`src/rtl/serial_frame_receiver_if.sv`:
```
`default_nettype none
// ============================================================================
//  Module      : serial_frame_receiver_if
//  Description : Bundle of the serial line and the parallel valid/ready port
//                of serial_frame_receiver. The master drives the line and
//                out_ready; the slave (the receiver) drives everything else.
//  Revision    : 1.0  initial release
// ============================================================================
interface serial_frame_receiver_if #(
   parameter int WIDTH = 4
);
   logic             serial_in;
   logic             out_ready;
   logic [WIDTH-1:0] parallel_out;
   logic             out_valid;
   logic             busy;
   logic             frame_error;
   logic             parity_error;
   logic             overrun;

   modport master (
      output serial_in, out_ready,
      input  parallel_out, out_valid, busy, frame_error, parity_error, overrun
   );

   modport slave (
      input  serial_in, out_ready,
      output parallel_out, out_valid, busy, frame_error, parity_error, overrun
   );
endinterface
`default_nettype wire

```
`src/rtl/serial_frame_receiver.sv`:
```
`default_nettype none
// ============================================================================
//  Module      : serial_frame_receiver
//  Description : One-bit-per-clock framed serial receiver (start 0, WIDTH data
//                bits, optional even parity, stop 1) with a valid/ready word
//                output and one-cycle error/overrun pulses.
//                Optional feature macro: PARITY_EN (adds the parity bit).
//  Revision    : 1.0  initial release
// ============================================================================
module serial_frame_receiver #(
   parameter int WIDTH     = 4,
   parameter bit MSB_FIRST = 1'b0
) (
   input wire clk,
   input wire reset,
   serial_frame_receiver_if.slave bus
);
   localparam int CNT_W = (WIDTH > 2) ? $clog2(WIDTH) : 1;

   typedef enum logic [2:0] {
      ST_IDLE   = 3'd0,
      ST_DATA   = 3'd1,
`ifdef PARITY_EN
      ST_PARITY = 3'd2,
`endif
      ST_STOP   = 3'd3,
      ST_RESYNC = 3'd4
   } state_t;

   state_t           state_q, state_d;
   logic [CNT_W-1:0] cnt_q, cnt_d;
   logic [WIDTH-1:0] shift_q, shift_d;
   logic [WIDTH-1:0] data_q, data_d;
   logic             valid_q, valid_d;
   logic             ferr_q, ferr_d;
   logic             ovr_q, ovr_d;
   logic [WIDTH-1:0] w_shift_next;
   logic             w_par_bad;

`ifdef PARITY_EN
   logic             par_bad_q, par_bad_d;
   logic             perr_q, perr_d;
   assign w_par_bad = par_bad_q;
`else
   assign w_par_bad = 1'b0;
`endif

   // Bit order of the deserializer: the first data bit ends up at bit 0
   // (LSB-first) or at bit WIDTH-1 (MSB-first) after WIDTH shifts.
   generate
      if (MSB_FIRST) begin : g_msb_first
         assign w_shift_next = {shift_q[WIDTH-2:0], bus.serial_in};
      end else begin : g_lsb_first
         assign w_shift_next = {bus.serial_in, shift_q[WIDTH-1:1]};
      end
   endgenerate

   // State and datapath registers; reset discards any partial frame.
   always_ff @(posedge clk or negedge reset) begin
      if (!reset) begin
         state_q   <= ST_IDLE;
         cnt_q     <= '0;
         shift_q   <= '0;
         data_q    <= '0;
         valid_q   <= 1'b0;
         ferr_q    <= 1'b0;
         ovr_q     <= 1'b0;
`ifdef PARITY_EN
         par_bad_q <= 1'b0;
         perr_q    <= 1'b0;
`endif
      end else begin
         state_q   <= state_d;
         cnt_q     <= cnt_d;
         shift_q   <= shift_d;
         data_q    <= data_d;
         valid_q   <= valid_d;
         ferr_q    <= ferr_d;
         ovr_q     <= ovr_d;
`ifdef PARITY_EN
         par_bad_q <= par_bad_d;
         perr_q    <= perr_d;
`endif
      end
   end

   // Frame sequencing, stop-bit verdict and output handshake.
   always_comb begin
      state_d   = state_q;
      cnt_d     = cnt_q;
      shift_d   = shift_q;
      data_d    = data_q;
      valid_d   = valid_q & ~bus.out_ready;   // a pending word is consumed on ready
      ferr_d    = 1'b0;
      ovr_d     = 1'b0;
`ifdef PARITY_EN
      par_bad_d = par_bad_q;
      perr_d    = 1'b0;
`endif
      case (state_q)
         ST_IDLE: begin
            if (!bus.serial_in) begin
               state_d = ST_DATA;
               cnt_d   = '0;
`ifdef PARITY_EN
               par_bad_d = 1'b0;
`endif
            end
         end
         ST_DATA: begin
            shift_d = w_shift_next;
            cnt_d   = cnt_q + 1'b1;
            if (cnt_q == CNT_W'(WIDTH - 1)) begin
`ifdef PARITY_EN
               state_d = ST_PARITY;
`else
               state_d = ST_STOP;
`endif
            end
         end
`ifdef PARITY_EN
         ST_PARITY: begin
            // Even parity: data bits plus parity bit must XOR to zero.
            par_bad_d = bus.serial_in ^ (^shift_q);
            state_d   = ST_STOP;
         end
`endif
         ST_STOP: begin
            if (bus.serial_in) begin
               state_d = ST_IDLE;
               if (w_par_bad) begin
`ifdef PARITY_EN
                  perr_d = 1'b1;
`endif
               end else if (!valid_q || bus.out_ready) begin
                  data_d  = shift_q;
                  valid_d = 1'b1;
               end else begin
                  ovr_d = 1'b1;
               end
            end else begin
               // Stop bit low: hold off until the line returns high so a
               // stuck-low line is not taken as a train of start bits.
               state_d = ST_RESYNC;
               ferr_d  = 1'b1;
`ifdef PARITY_EN
               perr_d  = w_par_bad;
`endif
            end
         end
         ST_RESYNC: begin
            if (bus.serial_in) begin
               state_d = ST_IDLE;
            end
         end
         default: state_d = ST_IDLE;
      endcase
   end

   assign bus.parallel_out = data_q;
   assign bus.out_valid    = valid_q;
   assign bus.busy         = (state_q != ST_IDLE);
   assign bus.frame_error  = ferr_q;
   assign bus.overrun      = ovr_q;
`ifdef PARITY_EN
   assign bus.parity_error = perr_q;
`else
   assign bus.parity_error = 1'b0;
`endif

endmodule
`default_nettype wire
```
`src/flat_wrapper.sv`:
```
// flat-port wrapper written by rule: the top's interface ports become plain ports
module serial_frame_receiver_flat 
#(
   parameter int WIDTH     = 4,
   parameter bit MSB_FIRST = 1'b0
)
  (clk, reset, bus_serial_in, bus_out_ready, bus_parallel_out, bus_out_valid, bus_busy, bus_frame_error, bus_parity_error, bus_overrun);
  serial_frame_receiver_if #(.WIDTH(WIDTH)) bus_i ();
  input wire clk;
  input wire reset;
  input wire logic [$bits(bus_i.serial_in)-1:0] bus_serial_in;
  input wire logic [$bits(bus_i.out_ready)-1:0] bus_out_ready;
  output wire logic [$bits(bus_i.parallel_out)-1:0] bus_parallel_out;
  output wire logic [$bits(bus_i.out_valid)-1:0] bus_out_valid;
  output wire logic [$bits(bus_i.busy)-1:0] bus_busy;
  output wire logic [$bits(bus_i.frame_error)-1:0] bus_frame_error;
  output wire logic [$bits(bus_i.parity_error)-1:0] bus_parity_error;
  output wire logic [$bits(bus_i.overrun)-1:0] bus_overrun;
  assign bus_i.serial_in = bus_serial_in;
  assign bus_i.out_ready = bus_out_ready;
  assign bus_parallel_out = bus_i.parallel_out;
  assign bus_out_valid = bus_i.out_valid;
  assign bus_busy = bus_i.busy;
  assign bus_frame_error = bus_i.frame_error;
  assign bus_parity_error = bus_i.parity_error;
  assign bus_overrun = bus_i.overrun;
  serial_frame_receiver #(.WIDTH(WIDTH), .MSB_FIRST(MSB_FIRST)) u_core (.clk(clk), .reset(reset), .bus(bus_i));
endmodule
```
`config.mk`:
```
export PLATFORM = ihp-sg13g2
export DESIGN_NAME = serial_frame_receiver_flat
export DESIGN_NICKNAME = d
export VERILOG_FILES = /design/src/rtl/serial_frame_receiver_if.sv /design/src/rtl/serial_frame_receiver.sv /design/src/flat_wrapper.sv
export SDC_FILE = /design/constraint.sdc
export NUM_CORES = 1
export LEC_CHECK = 0
export BUFFER_PORTS_ARGS = -buffer_cell sg13g2_buf_4
export CORE_AREA = 18 18 81 84
export CTS_CLUSTER_SIZE = 8
export DETAILED_ROUTE_END_ITERATION = 6
export DIE_AREA = 0 0 99 102
export HOLD_SLACK_MARGIN = 0.08
export SETUP_SLACK_MARGIN = 0.2
export SLEW_MARGIN = 20
export SYNTH_ARGS = -nofsm -noshare
export SYNTH_HDL_FRONTEND = slang
export SYNTH_SLANG_ARGS = --single-unit
```
`constraint.sdc`:
```
create_clock -name clk -period 0.87 [get_ports clk]
set_clock_uncertainty 0.1 [all_clocks]
set_input_delay 0.087 -clock clk [delete_from_list [all_inputs] [get_ports clk]]
set_output_delay 0.087 -clock clk [all_outputs]
set_load 0.005 [all_outputs]
```
==> results.sh <==
export IMPL_outcome="finished with violations"
export IMPL_violations="hold timing, setup timing"
export IMPL_top_layer="Metal4"
export IMPL_first_iter_violations=9
export IMPL_design_die_area_um2=10100
export IMPL_grtUsageTotal_pct=2.50
export IMPL_drv_fanout=0
export IMPL_max_cap_violations=0
export IMPL_p_int_mw=2.09
export IMPL_clock_path_buffers=2
export IMPL_cp_start_kind="register"
export IMPL_final_util_pct=39.8
export IMPL_nets=88
export IMPL_required_ns=0.83
export IMPL_ys_flop_type="dfrbpq_1"
export IMPL_hp_class="input port to register"
export IMPL_worstSetupPathType="register to register"
export IMPL_worst_path_buf_inv=0
export IMPL_hold_viol=1
export IMPL_critPathTopFamily="simple AND/OR/NAND/NOR gates"
export IMPL_final_max_slew_violation_count=0
export IMPL_setup_viol=6
export IMPL_critPathMaxStageDelay_ns=0.20
export IMPL_die_x_um=99
export IMPL_nWellTaps=0
export IMPL_crit_chain="nand3b_1 > nor3_2 > mux2_1"
export IMPL_layout_setup_ws_ns=-0.0650
export IMPL_die_h_um=102
export IMPL_cts_clk_slew_worst_paths_ns=0.05
export IMPL_tightest_slew_ns=0.185
export IMPL_clock_latency_ns=0.18
export IMPL_synth_top_cells_by_count="16 x dfrbpq_1, 8 x mux2_1, 4 x nor2_1"
export IMPL_drc=0
export IMPL_rows=17
export IMPL_yosysMostFrequentCell="dfrbpq_1"
export IMPL_wl_metal2_um=1070
export IMPL_grt_pass1_wl_um=2690
export IMPL_yosys_area_top_type="dfrbpq_1"
export IMPL_cts_hold_buf=1
export IMPL_drtAntennaViolNets=0
export IMPL_whs_ns=-0.0486
export IMPL_arrival_ns=0.90
export IMPL_grt_pass1_vias=443
export IMPL_post_route_period_util_pct=107
export IMPL_place_hpwl_um=1300
export IMPL_layout_drive_gt1_share_pct=45.9
export IMPL_wl_per_cell_um=21.5
export IMPL_p_switching_mw=0.552
export IMPL_synth_yosys_warnings=1
export IMPL_syn_inst=53
export IMPL_cp_end_kind="register"
export IMPL_coreArea_um2=4010
export IMPL_routed_wl_um=1830
export IMPL_area_growth_pct=34.8
export IMPL_first_pass_iters=4
export IMPL_vias=418
export IMPL_diodes=0
export IMPL_grt_overflow=0
export IMPL_gp_congestion=0.454
export IMPL_p_sw_share_pct=20.9
export IMPL_cp_max_fo=4
export IMPL_ys_ff_latch=16
export IMPL_combPwrFrac_pct=30.6
export IMPL_antenna_found_initial=0
export IMPL_viasPerCell=4.92
export IMPL_cts_tree="built"
export IMPL_synth_top_area_share_pct=66.2
export IMPL_boundaryPins=13
export IMPL_synth_area_um2=1180
export IMPL_start_util_pct=29.5
export IMPL_port_buffers=11
export IMPL_irDropWorstVdd_uv=6750
export IMPL_rsz0062_at_grt="yes"
export IMPL_fmax_mhz=1070
export IMPL_h_tree_depth=2
export IMPL_grt_max_degree=9
export IMPL_crit_path_top_delay_cell="mux2_1"
export IMPL_seq_area_frac_synth_pct=66.2
export IMPL_cts_buffers=5
export IMPL_dpl_cell_area_um2=1420
export IMPL_p_seq_share_pct=57.9
export IMPL_wl_metal3_um=736
export IMPL_wl_metal4_um=17
export IMPL_slew_headroom_pct=92.6
export IMPL_clock_sinks=16
export IMPL_synth_area_leaders="dfrbpq_1 66%, mux2_1 12%, nor2_1 2.5%, nand2b_1 2.3%, nor2b_1 2.3%"
export IMPL_cts_root_buf="buf_2"
export IMPL_fin_tns_setup_ns=-0.342
export IMPL_power_leakage_nw=159
export IMPL_syn_num_nets=57
export IMPL_fin_crit_ns=0.935
export IMPL_fin_area_um2=1600
export IMPL_p_per_area_nw_per_um2=1660
export IMPL_synth_cell_types=17
export IMPL_syn_avg_cell_area_um2=22.4
export IMPL_power_frac_clock_pct=11.5
==> final cells by class <==
type                    count  area (µm²)
multi-input cells          32         403
tie cells                   1        7.26
inverters                   3        16.3
flip-flops and latches     16         795
repair buffers             25         308
clock buffers               8        67.1
fillers                   253        2410
==> cell families after synthesis <==
group           Yosys count  synth area share, %
simple gates             21                 16.7
flops                    16                 66.2
other cells               1                0.613
compound gates            3                 2.30
buf+inv                   4                 1.99
mux                       8                 12.3
==> flip-flops by register name, indices dropped and copies added, names as in the netlist <==
name	count
u_core.cnt_q	2
u_core.state_q	3
u_core.bus.parallel_out	4
u_core.bus.out_valid	1
u_core.shift_q	4
u_core.bus.frame_error	1
u_core.bus.overrun	1
==> power by group through the flow <==
stage / Sequential (mW) / Clock, mW / Combinational [mW]
after detailed placement: 1.53 / 0 / 0.696
after global routing: 1.55 / 0.347 / 0.893
after floorplan: 1.52 / 0 / 0.408
final: 1.53 / 0.305 / 0.810
after global placement: 1.53 / 0 / 0.677
after CTS: 1.53 / 0.315 / 0.749
==> path summary, 6_finish.rpt <==
path | start | to | slack, ns | cells after the start
max reg2reg | u_core.state_q[2] | u_core.bus.parallel_out[2] | -0.06 | 3
max in group asynchronous | reset | u_core.bus.frame_error | 0.25 | 2
min | bus_serial_in | u_core.bus.frame_error | -0.05 | 2
min in group asynchronous | reset | u_core.bus.parallel_out[3] | 0.14 | 2
min reg2reg | u_core.cnt_q[1] | u_core.state_q[1] | 0.21 | 2
max | u_core.state_q[2] | u_core.bus.parallel_out[2] | -0.06 | 3
==> worst reg2reg max path: cells and delay by family, from the launching register on <==
kind | cells | stage delay [ns]
flip-flops | 1 | 0.19
multiplexers | 1 | 0.20
AND/OR/NAND/NOR | 2 | 0.33
==> per-layer routing <==
metal,up-vias,GRT usage (%)
Metal2,165,6.11
Metal4,0,0
Metal5,-,0
Metal1,247,-
Metal3,6,4.09
==> placed cells by master (no fill, tap or decap) <==
master         instances
buf_2                 11
o21ai_1                3
dfrbpq_2               6
nor3_2                 3
or2_2                  2
nor2b_2                1
and2_1                 1
nand4_1                1
nand2b_1               3
buf_4                  8
dlygate4sd3_1          1
nand3b_1               1
nand2_2                2
nand2_1                1
nor2b_1                2
inv_1                  3
buf_1                 10
nor2_1                 1
tielo                  1
buf_8                  3
dfrbpq_1              10
mux2_1                 8
nor2_2                 3
==> metrics by stage <==
step | cells | setup slack, ns | total power, mW
after floorplan | 53 | -0.0811 | 1.93
after global placement | 71 | -0.0313 | 2.21
after detailed placement | 71 | -0.0465 | 2.23
after CTS | 81 | -0.0425 | 2.59
after global routing | 85 | -0.101 | 2.79
final | 85 | -0.0650 | 2.65
==> repair_timing <==
item	CTS	global route
setup endpoints to repair	19	23
pin swaps	4	2
endpoints found under the hold margin	8	5
resized for setup	7	8
setup buffers	1	4
No activity file was read; power rests on OpenSTA's default activity.
